==> src/rtl/sync_pkg.sv <==
// Shared constants, types and parameter-legality helpers for the
// synchroniser/filter bank.
package sync_pkg;

  localparam int DEF_WIDTH      = 4;
  localparam int DEF_STAGES     = 2;
  localparam int DEF_FILTER_CNT = 4;

  // Per-channel registered outputs, bundled so the bank can index them.
  typedef struct packed {
    logic data;
    logic rise;
    logic fall;
  } chan_out_t;

  // Stability counter width: must hold 0..FILTER_CNT.
  function automatic int cnt_w(input int filter_cnt);
    return (filter_cnt < 1) ? 1 : $clog2(filter_cnt + 1);
  endfunction

  // Legal configuration: at least one channel, two sync flops, one filter cycle.
  function automatic bit params_ok(input int width, input int stages,
                                   input int filter_cnt);
    return (width >= 1) && (stages >= 2) && (filter_cnt >= 1);
  endfunction

endpackage

==> src/rtl/sync_filter_chan.sv <==
// One channel: STAGES-deep synchroniser chain, stability filter and
// registered rise/fall strobes. o_upd flags the edge on which the filtered
// level will change, so the bank can register its combined change strobe
// in the same cycle as the per-channel pulses.
module sync_filter_chan
  import sync_pkg::*;
#(
  parameter int   STAGES     = DEF_STAGES,
  parameter int   FILTER_CNT = DEF_FILTER_CNT,
  parameter logic RST_BIT    = 1'b0
) (
  input  logic      i_clk,
  input  logic      i_rst,
  input  logic      i_async,
  output chan_out_t o_chan,
  output logic      o_upd
);

  localparam int             CW       = cnt_w(FILTER_CNT);
  localparam logic [CW-1:0]  CNT_LAST = CW'(FILTER_CNT - 1);

  logic [STAGES-1:0] chain;
  logic              s;
  logic [CW-1:0]     cnt;
  logic              data;
  logic              rise;
  logic              fall;

  // Last flop of the chain is the first one considered metastability-safe.
  assign s = chain[STAGES-1];

  // The level moves once s has disagreed with it for FILTER_CNT edges in a row.
  assign o_upd = (s != data) && (cnt == CNT_LAST);

  // Synchroniser chain: shift the raw input in at the low end.
  always_ff @(posedge i_clk) begin
    if (!i_rst) chain <= {STAGES{RST_BIT}};
    else        chain <= {chain[STAGES-2:0], i_async};
  end

  // Stability filter and edge strobes; any return to the held level restarts the count.
  always_ff @(posedge i_clk) begin
    if (!i_rst) begin
      cnt  <= '0;
      data <= RST_BIT;
      rise <= 1'b0;
      fall <= 1'b0;
    end else begin
      rise <= o_upd &  s;
      fall <= o_upd & ~s;
      if (s == data) begin
        cnt <= '0;
      end else if (o_upd) begin
        data <= s;
        cnt  <= '0;
      end else begin
        cnt <= cnt + 1'b1;
      end
    end
  end

  assign o_chan = '{data: data, rise: rise, fall: fall};

endmodule

==> src/rtl/sync_filter_bank.sv <==
// Multi-channel synchroniser bank: WIDTH independent channels, each with a
// flop chain, debounce filter and one-cycle edge strobes, plus a registered
// "any channel changed" strobe. Bits are synchronised individually; a
// multi-bit value crossing here is not coherent across channels.
module sync_filter_bank
  import sync_pkg::*;
#(
  parameter int               WIDTH      = DEF_WIDTH,
  parameter int               STAGES     = DEF_STAGES,
  parameter int               FILTER_CNT = DEF_FILTER_CNT,
  parameter logic [WIDTH-1:0] RST_VAL    = '0
) (
  input  logic             i_clk,
  input  logic             i_rst,
  input  logic [WIDTH-1:0] i_async_data,
  output logic [WIDTH-1:0] o_data,
  output logic [WIDTH-1:0] o_rise,
  output logic [WIDTH-1:0] o_fall,
  output logic             o_change
);

  // Reject illegal configurations at elaboration.
  if (!params_ok(WIDTH, STAGES, FILTER_CNT)) begin : g_bad_params
    $error("sync_filter_bank: need WIDTH>=1, STAGES>=2, FILTER_CNT>=1");
  end

  chan_out_t [WIDTH-1:0] chan;
  logic      [WIDTH-1:0] upd;

  for (genvar g = 0; g < WIDTH; g++) begin : g_chan
    sync_filter_chan #(
      .STAGES     (STAGES),
      .FILTER_CNT (FILTER_CNT),
      .RST_BIT    (RST_VAL[g])
    ) u_chan (
      .i_clk   (i_clk),
      .i_rst   (i_rst),
      .i_async (i_async_data[g]),
      .o_chan  (chan[g]),
      .o_upd   (upd[g])
    );
    assign o_data[g] = chan[g].data;
    assign o_rise[g] = chan[g].rise;
    assign o_fall[g] = chan[g].fall;
  end

  // Registered from the update flags so it lines up with the per-channel pulses.
  always_ff @(posedge i_clk) begin
    if (!i_rst) o_change <= 1'b0;
    else        o_change <= |upd;
  end

endmodule

==> config.mk <==
export PLATFORM = ihp-sg13g2
export DESIGN_NAME = sync_filter_bank
export DESIGN_NICKNAME = d
export VERILOG_FILES = /design/src/rtl/sync_pkg.sv /design/src/rtl/sync_filter_chan.sv /design/src/rtl/sync_filter_bank.sv
export SDC_FILE = /design/constraint.sdc
export NUM_CORES = 1
export LEC_CHECK = 0
export ABC_CLOCK_PERIOD_IN_PS = 1100
export BUFFER_PORTS_ARGS = -buffer_cell sg13g2_buf_2
export CAP_MARGIN = 10
export CORE_MARGIN = 25
export CORE_UTILIZATION = 57
export CTS_BUF_LIST = sg13g2_buf_8
export DETAILED_ROUTE_END_ITERATION = 10
export PLACE_DENSITY = 0.82
export SETUP_SLACK_MARGIN = 0.1
export SYNTH_ARGS = -nofsm -noshare
export SYNTH_HDL_FRONTEND = slang
export SYNTH_SLANG_ARGS = --single-unit
==> constraint.sdc <==
create_clock -name i_clk -period 1.1 [get_ports i_clk]
set_clock_uncertainty 0.15 [all_clocks]
set_input_delay 0 -clock i_clk [delete_from_list [all_inputs] [get_ports i_clk]]
set_output_delay 0 -clock i_clk [all_outputs]
set_load 0.02 [all_outputs]
==> results of run 1 <==
[cells by family (layout without fill, tap and decap cells)]
group / after synthesis / after routing / synth area share
DFF: 33 / 33 / 0.6630
and+or+nand+nor: 48 / 48 / 0.1786
other: 1 / 33 / 0.002976
AOI/OAI and AO/OA: 3 / 3 / 0.01262
xor gates and xnor gates: 8 / 8 / 0.04762
muxes: 4 / 4 / 0.02976
buffers and inverters: 23 / 55 / 0.06548
[layout make-up]
type | count | area [um2]
sequential | 33 | 1617
timing repair buffer | 30 | 332.0
clock buffer | 9 | 212.3
inverter | 9 | 48.99
multi-input combinational | 63 | 655.0
fill | 142 | 776.6
tie | 33 | 239.5
clock inverter | 7 | 38.10
[worst paths after layout]
check                                  from  cells past startpoint  slack, ns                        end
hold reg to reg   g_chan[2].u_chan.chain[0]                      1       0.11  g_chan[2].u_chan.chain[1]
setup / recovery            i_async_data[1]                      4       0.12  g_chan[1].u_chan.chain[0]
hold / removal                        i_rst                      3      -0.04  g_chan[3].u_chan.chain[0]
setup reg to reg    g_chan[2].u_chan.cnt[0]                      4       0.21      g_chan[2].u_chan.data
[critical path: stages]
cell,delay [ns]
dlygate4sd3_1,0.37
buf_2,0.08
and2_1,0.07
dlygate4sd3_1,0.36
[cells in the final DEF (no fill, tap or decap)]
cell / instances
xnor2_1: 4
mux2_1: 4
buf_8: 9
xor2_1: 4
inv_1: 16
tiehi: 33
nand2_1: 8
nor2_2: 4
dfrbpq_1: 33
a21oi_1: 1
dlygate4sd3_1: 9
buf_2: 18
and4_1: 4
nor3_1: 8
a22oi_1: 2
buf_1: 3
nand2_2: 4
nor2_1: 12
and2_1: 8
[sequential cells by signal, summed over array words and instances (netlist names)]
register and cells:
g_chan.u_chan.chain 8, o_change 1, g_chan.u_chan.fall 4, g_chan.u_chan.cnt 12, g_chan.u_chan.data 4, g_chan.u_chan.rise 4
[what timing repair did]
item | 4_1_cts | 5_1_grt
hold endpoints to repair | 13 | 0
hold buffers | 10 | 0
endpoints found under the setup margin | 0 | 1
[power by group]
part | internal (W) | switching [W] | total, W
Sequential | 0.00164 | 0.00000667 | 0.00165
Clock | 0.000618 | 0.000328 | 0.000946
Combinational | 0.0000318 | 0.0000329 | 0.0000647
[routing by layer]
layer | vias to the layer above | routed length (um) | global-route usage
Metal1 | 490 | - | -
Metal2 | 372 | 1916 | 0.1040
Metal3 | 13 | 1458 | 0.06153
Metal4 | 0 | 91 | 0.001355
Metal5 | - | 0 | 0
[through the flow]
step	std cells	total power [W]	area [um2]	utilization
floorplan	152	0.001694	2671	-
global placement	159	0.001705	2745	0.7005
detailed placement	159	0.001707	2745	0.7005
CTS	185	0.002679	3159	0.8060
global route	184	0.002742	3143	0.8019
finish	184	0.002662	3143	0.8019
==> results_dict.tcl, run 1 <==
set metrics [dict create \
    crit_required_ns 1.00 \
    die_height_um 115.4 \
    worstPathMaxFanout 1 \
    max-cap-violations 0 \
    cts_buffers 9 \
    criticalPathCategory "input port to register" \
    violations "negative hold slack" \
    hp-class "input port to register" \
    avgRoutedWirePerCell_um 18.84 \
    antenna_found_initial 0 \
    seq_area_frac_synth 0.6630 \
    firstDrtPassIters 4 \
    drt_iter0_markers 32 \
    die_w_um 115.4 \
    rows 16 \
    syn-cell-area_mm2 0.002439 \
    boundaryPins 19 \
    setup_tns_ns 0 \
    post-route-min-period_ns 0.9796 \
    synthCells 120 \
    grt_max_degree 9 \
    drive_gt1_frac 0.1902 \
    yosysUniqueCellTypes 18 \
    h-tree-depth 3 \
    setup_viol 0 \
    wirelength_um 3466 \
    crit_path_end_kind "register" \
    tritoncts "built" \
    clkTransAtPathRegs_ns 0.02 \
    rsz0062_at_grt "false" \
    worst_slack_ns 0.1204 \
    cts_setup_buffers 0 \
    critPathLaunchType "input port" \
    core_mm2 0.003919 \
    drv_fanout 0 \
    fin_hold_ws_ns -0.04397 \
    arrival_ns 0.87 \
    vias 875 \
    n_antenna_cell 0 \
    grt_overflow 0 \
    cts.sinks 33 \
    fin_nets 185 \
    ir_drop_mv 6.034 \
    slew-limit-headroom 0.9381 \
    synth_ff_type "dfrbpq_1" \
    gp_congestion 0.4873 \
    yosysMostFrequentCell "dfrbpq_1" \
    period_share 0.8906 \
    port_buffers 18 \
    synth_top_area_frac 0.6630 \
    avgSynthCellArea_um2 20.32 \
    fmax_ghz 1.021 \
    syn2layout_area_growth_pct 28.87 \
    num_tap_cells 0 \
    ys_seq_elements 33 \
    worstMarginPinSlew_ns 0.1551 \
    antenna_left 0 \
    grt_pass1_wl_um 5832 \
    grt_usage 0.04048 \
    clk_path_buf_depth 2 \
    p_per_area_mw_per_mm2 847.0 \
    die_area_mm2 0.01332 \
    ctsResizeCount 0 \
    clk_latency_ns 0.16 \
    cts_root_buffer "buf_8" \
    outcome "finished, violations left" \
    via_per_inst 4.755 \
    synth_area_leader_cell "dfrbpq_1" \
    synthTopCellsByCount "dfrbpq_1 (33), buf_1 (12), nor2_1 (12), inv_1 (9)" \
    grt_pass1_vias 936 \
    synth_area_leaders "dfrbpq_1 (66%), buf_1 (3.6%), nor2_1 (3.6%)" \
    dp_slack_ns 0.2070 \
    post-dp-hpwl_um 2647 \
    ys_warn_count 1 \
    timing_hold_violations_final 1 \
    p_leak_nw 71.86 \
    drv_slew 0 \
    drcViolationCount 0 \
    start_util 0.6222 \
]
(Power assumes the default switching activity.)
==> inputs of run 2 (changes only) <==
--- a/config.mk
+++ b/config.mk
@@ -5,6 +5,7 @@
 export SDC_FILE = /design/constraint.sdc
 export NUM_CORES = 1
 export LEC_CHECK = 0
+export ABC_AREA = 1
 export ABC_CLOCK_PERIOD_IN_PS = 1100
 export BUFFER_PORTS_ARGS = -buffer_cell sg13g2_buf_2
 export CAP_MARGIN = 10
==> run 2 against run 1 <==
The flow now finishes without violations. Hold slack better by 0.066 ns. Cell area grew 0.81%. Global-route usage grew 0.072 points. Synthesized cell count is 19% higher. Clock power increased by 1%. Utilization fell by 5.8 points. Register-to-register slack got worse by 0.03 ns. Combinational power shrank 4.9%. Worst setup slack improved by 0.0042 ns. Critical path type unchanged. Largest cell class unchanged.
==> results_dict.tcl, run 2 <==
set metrics [dict create \
    finalNonFillerCells 203 \
    cts_buffers 9 \
    tritoncts "built" \
    via_per_inst 4.522 \
    firstDrtPassIters 4 \
    wl_metal3_um 1283 \
    num_tap_cells 0 \
    rows 17 \
    worst_slack_ns 0.1246 \
    die_area_mm2 0.01363 \
    die_height_um 116.7 \
    worstMarginPinSlew_ns 0.1557 \
    synth_area_leader_cell "dfrbpq_1" \
    n_antenna_cell 0 \
    drv_slew 0 \
    syn-cell-area_mm2 0.002538 \
    post-route-min-period_ns 0.9754 \
    synth_area_leaders "dfrbpq_1 (64%), nand2_1 (7.4%), buf_1 (3.4%)" \
    setup_tns_ns 0 \
    start_util 0.5963 \
    max-cap-violations 0 \
    grt_pass1_vias 991 \
    avgSynthCellArea_um2 17.75 \
    largest_reg_flops 12 \
    rsz0062_at_grt "false" \
    arrival_ns 0.86 \
    port_buffers 18 \
    syn2layout_area_growth_pct 24.80 \
    p_per_area_mw_per_mm2 841.5 \
    antenna_left 0 \
    ir_drop_mv 8.825 \
    grt_usage 0.04120 \
    core_mm2 0.004257 \
    yosysUniqueCellTypes 21 \
    grt_pass1_wl_um 6062 \
    cts.sinks 33 \
    boundaryPins 19 \
    yosysMostFrequentCell "dfrbpq_1" \
    outcome "finished clean" \
    criticalPathCategory "input port to register" \
    clk_latency_ns 0.16 \
    ys_seq_elements 33 \
    ys_warn_count 1 \
    p_leak_nw 86.83 \
    cts_root_buffer "buf_8" \
    reg_top3 "g_chan.u_chan.cnt (12), g_chan.u_chan.chain (8)" \
    layout_common_cells "dfrbpq_1 (33), tiehi (33), nand2_1 (26)" \
    grt_overflow 0 \
    synth_ff_type "dfrbpq_1" \
    crit_required_ns 0.98 \
    clk_path_buf_depth 2 \
    placedCellCount 182 \
    drive_gt1_frac 0.2266 \
    slew-limit-headroom 0.9379 \
    worstPathMaxFanout 6 \
    grt_max_degree 9 \
    synthTopCellsByCount "dfrbpq_1 (33), nand2_1 (26), inv_1 (16), buf_1 (12), nor2_1 (12)" \
    antenna_found_initial 0 \
    drt-metal2-wl_um 2290 \
    hp-class "input port to register" \
    period_share 0.8867 \
    metal4WireLength_um 62 \
    routed.top_layer "Metal4" \
    timing_hold_violations_final 0 \
    crit_path_end_kind "register" \
    critPathLaunchType "input port" \
    gp_congestion 0.4991 \
    seq_area_frac_synth 0.6369 \
    synth_top_area_frac 0.6369 \
    drv_fanout 0 \
    drcViolationCount 0 \
    avgRoutedWirePerCell_um 17.91 \
    dp_slack_ns 0.2140 \
    ff2ff_setup_slack_ns 0.18 \
    setup_viol 0 \
    vias 918 \
    wirelength_um 3636 \
    drt_iter0_markers 55 \
    die_w_um 116.7 \
    clkTransAtPathRegs_ns 0.02 \
    post-dp-hpwl_um 2702 \
    synthCells 143 \
    fin_nets 204 \
    h-tree-depth 3 \
    ctsResizeCount 0 \
    top_register "g_chan.u_chan.cnt" \
    fmax_ghz 1.025 \
]
-- run 2: cell count changes after synthesis, sizes merged, moves of 6 or more --
cell / change
nand2: +22
inv: +9
nor2b: +8
and2: -6
nor3: -6
-- run 2: worst paths after layout --
check,from,end,cells after the start
worst min-delay path,i_rst,g_chan[0].u_chan.data,4
worst max register to register,g_chan[1].u_chan.data,g_chan[1].u_chan.cnt[1],4
worst max-delay path,i_rst,g_chan[3].u_chan.cnt[1],6
worst min register to register,g_chan[3].u_chan.chain[0],g_chan[3].u_chan.chain[1],2
-- run 2: cell families after synthesis --
family	after synthesis	share of synthesized area
AND/OR/NAND/NOR	68	0.2323
flip-flops	33	0.6369
buffers and inverters	32	0.08721
AO/OA/AOI/OAI	8	0.03503
XOR/XNOR	1	0.005718
other	1	0.002859
-- run 2: layer usage --
layer   GRT usage  vias up
Metal1          -      530
Metal3    0.05620       14
Metal4          0        0
Metal2     0.1160      374
Metal5          0        -
-- run 2: area by class of cell --
class / instances / area, um2
fillers: 188 / 1089
tie cells: 33 / 239.5
flip-flops and latches: 33 / 1617
clock buffers: 9 / 212.3
inverters: 18 / 101.6
multi-input cells: 77 / 693.1
repair buffers: 26 / 266.7
clock inverters: 7 / 38.10
-- run 2: through the flow --
step                      utilization  cell area, um2  hold slack, ns  power [W]
after global placement         0.6662            2836       -0.002837   0.001707
after detailed placement       0.6662            2836        0.001204   0.001710
after floorplan                     -            2771        -0.06687   0.001699
after CTS                      0.7442            3168         0.01805   0.002684
after global routing           0.7442            3168         0.05466   0.002748
final                          0.7442            3168         0.02238   0.002666
-- run 2: report_power, final --
part | total, W | internal [W] | switching, W
Clock | 0.000955 | 0.000618 | 0.000337
Sequential | 0.00165 | 0.00164 | 0.00000534
Combinational | 0.0000615 | 0.0000244 | 0.0000371
-- run 2: repair_timing --
action / 4_1_cts / 5_1_grt
setup buffers: 0 / 0
endpoints found under the hold margin: 13 / 0
hold buffers: 5 / 0
-- run 2: critical path: stages --
cell and delay [ns]:
buf_2 0.06, dlygate4sd3_1 0.46, inv_2 0.09, a21oi_2 0.09
nand2_2 0.07, a21oi_1 0.08
==> inputs of run 3 (changes only) <==
--- a/config.mk
+++ b/config.mk
@@ -5,15 +5,15 @@
 export SDC_FILE = /design/constraint.sdc
 export NUM_CORES = 1
 export LEC_CHECK = 0
-export ABC_AREA = 1
 export ABC_CLOCK_PERIOD_IN_PS = 1100
 export BUFFER_PORTS_ARGS = -buffer_cell sg13g2_buf_2
 export CAP_MARGIN = 10
+export CORE_ASPECT_RATIO = 1.2
 export CORE_MARGIN = 25
-export CORE_UTILIZATION = 57
-export CTS_BUF_LIST = sg13g2_buf_8
+export CORE_UTILIZATION = 45
+export CTS_BUF_LIST = sg13g2_buf_16
 export DETAILED_ROUTE_END_ITERATION = 10
-export PLACE_DENSITY = 0.82
+export PLACE_DENSITY = 0.67
 export SETUP_SLACK_MARGIN = 0.1
 export SYNTH_ARGS = -nofsm -noshare
 export SYNTH_HDL_FRONTEND = slang
==> run 3 against run 2 <==
Largest cell class unchanged. Sequential share of layout area is 2.0 points lower. Cell count is 11% lower. Maximum frequency increased by 0.12%. Register-to-register slack better by 0.03 ns. Critical endpoint is now g_chan[0].u_chan.chain[0]. Highest routed layer unchanged. Critical path type unchanged. Wire length decreased by 6.6%.
==> results_dict.tcl, run 3 (synthesized netlist as in run 1, its figures left out) <==
set metrics [dict create \
    crit_chain "dlygate4sd3_1 -> buf_2 -> and2_1 -> dlygate4sd3_1" \
    avgRoutedWirePerCell_um 18.76 \
    post-route-min-period_ns 0.9743 \
    period_share 0.8857 \
    criticalPathCategory "input port to register" \
    outcome "finished clean" \
    slowest_stage "dlygate4sd3_1" \
    crit_family "buffers and inverters" \
    layout_common_cells "dfrbpq_1 (33), tiehi (33), buf_2 (19)" \
    cts_root_buffer "buf_16" \
    num_tap_cells 0 \
    cp-endpoint "g_chan[0].u_chan.chain[0]" \
    dpl_cell_area_mm2 0.002740 \
    grt_pass1_wl_um 5320 \
    via_per_inst 4.525 \
    die_area_mm2 0.01531 \
    fin_area_mm2 0.003300 \
    cts_buffers 9 \
    wirelength_um 3395 \
    cts.sinks 33 \
    reg2reg_depth 4 \
    fill_cells 238 \
    drcViolationCount 0 \
    port_buffers 18 \
    die_w_um 117.2 \
    reg_top3 "g_chan.u_chan.cnt (12), g_chan.u_chan.chain (8)" \
    setup_viol 0 \
    timing_hold_violations_final 0 \
    rr_endpoint "g_chan[3].u_chan.data" \
    dp_slack_ns 0.2201 \
    worst_slack_ns 0.1257 \
    p_per_area_mw_per_mm2 1014 \
    antenna_left 0 \
    clk_path_buf_depth 2 \
    post-dp-hpwl_um 2515 \
    core_mm2 0.005044 \
    slowest_delay_ns 0.36 \
    drv_slew 0 \
    fin_nets 182 \
    arrival_ns 0.86 \
    rows 20 \
    crit_cells 4 \
    largest_reg_flops 12 \
    grt_max_degree 9 \
    grt_overflow 0 \
    worstMarginPinSlew_ns 0.1675 \
    r2r-start "g_chan[3].u_chan.cnt[0]" \
    clkTransAtPathRegs_ns 0.02 \
    grt_pass1_vias 902 \
    n_antenna_cell 0 \
    crit_start "i_async_data[0]" \
    die_height_um 130.6 \
    critPathLaunchType "input port" \
    h-tree-depth 3 \
    crit_path_frequent_cell "dlygate4sd3_1" \
    worstPathMaxFanout 1 \
    hp-class "input port to register" \
    clk_latency_ns 0.16 \
    ctsResizeCount 0 \
    firstDrtPassIters 4 \
    fmax_ghz 1.026 \
    path_buf_inv 3 \
    boundaryPins 19 \
    setup_tns_ns 0 \
    ff2ff_setup_slack_ns 0.21 \
    drt_iter0_markers 34 \
    grt_usage 0.03295 \
    max-cap-violations 0 \
    tritoncts "built" \
    fin_hold_ws_ns 0.02063 \
    top_register "g_chan.u_chan.cnt" \
    vias 819 \
    ir_drop_mv 6.214 \
    start_util 0.4835 \
    antenna_found_initial 0 \
    p_leak_nw 134.6 \
    rsz0062_at_grt "false" \
    crit_path_end_kind "register" \
    drive_gt1_frac 0.1989 \
    syn2layout_area_growth_pct 35.34 \
    drv_fanout 0 \
    slew-limit-headroom 0.9332 \
    gp_congestion 0.4908 \
    crit_required_ns 0.99 \
]
## run 3: cell count changes in the layout (fill, tap and decap cells not counted), moves of 4 or more
cell and change:
and2_1 +6, and4_1 +4, buf_16 +9, buf_8 -9
inv_1 -7, mux2_1 +4, nand2_1 -18, nand2_2 -4
nand3b_1 -4, nor2b_1 -7, nor3_1 +6, o21ai_1 -4
xnor2_1 +4
## run 3: report_power, final
| part | internal [W] | switching (W) |
|---|---|---|
| clock | 0.00120 | 0.000430 |
| sequential | 0.00165 | 0.00000640 |
| combinational | 0.0000279 | 0.0000318 |
| total | 0.00288 | 0.000468 |
## run 3: how the worst min path moves through the flow
stage	from	slack (ns)	end	depth (start not counted)
floorplan	i_async_data[0]	-0.06	g_chan[0].u_chan.chain[0]	1
global placement	i_async_data[2]	0.005	g_chan[2].u_chan.chain[0]	2
detailed placement	i_async_data[2]	0.007	g_chan[2].u_chan.chain[0]	2
CTS	i_rst	0.02	g_chan[2].u_chan.cnt[0]	4
global route	i_rst	0.04	g_chan[2].u_chan.cnt[2]	3
finish	i_rst	0.02	g_chan[0].u_chan.cnt[0]	4
## run 3: per-stage QoR
| stage | cells | utilization | power [W] |
|---|---|---|---|
| 2_1_floorplan | 152 | - | 0.001694 |
| 3_3_place_gp | 158 | 0.5432 | 0.001705 |
| 3_5_place_dp | 158 | 0.5432 | 0.001706 |
| 4_1_cts | 181 | 0.6543 | 0.003373 |
| 5_1_grt | 181 | 0.6543 | 0.003431 |
| 6_report | 181 | 0.6543 | 0.003347 |
## run 3: what timing repair did
| item | in CTS | in global routing |
|---|---|---|
| endpoints found under the hold margin | 9 | 0 |
| setup buffers | 0 | 0 |
| hold buffers | 7 | 0 |
## run 3: per-layer routing
metal,GRT usage,part of all wire,wire length [um],vias to the layer above
Metal3,0.05027,0.40,1363,8
Metal5,0,0,0,-
Metal2,0.08548,0.59,2000,328
Metal4,0,0.0091,31,0
Metal1,-,-,-,483
## run 3: cell type report
cell class / instances / area [um2] / share of cell area
timing repair buffer: 27 / 293.9 / 0.08906
multi-input combinational: 63 / 655.0 / 0.1985
clock buffer: 9 / 408.2 / 0.1237
tie: 33 / 239.5 / 0.07257
inverter: 9 / 48.99 / 0.01484
clock inverter: 7 / 38.10 / 0.01154
sequential: 33 / 1617 / 0.4898
## run 3: worst min-delay path, cell delays in order
cell and delay (ns):
buf_2 0.08, buf_2 0.12, nand2_1 0.06, nor2_1 0.04
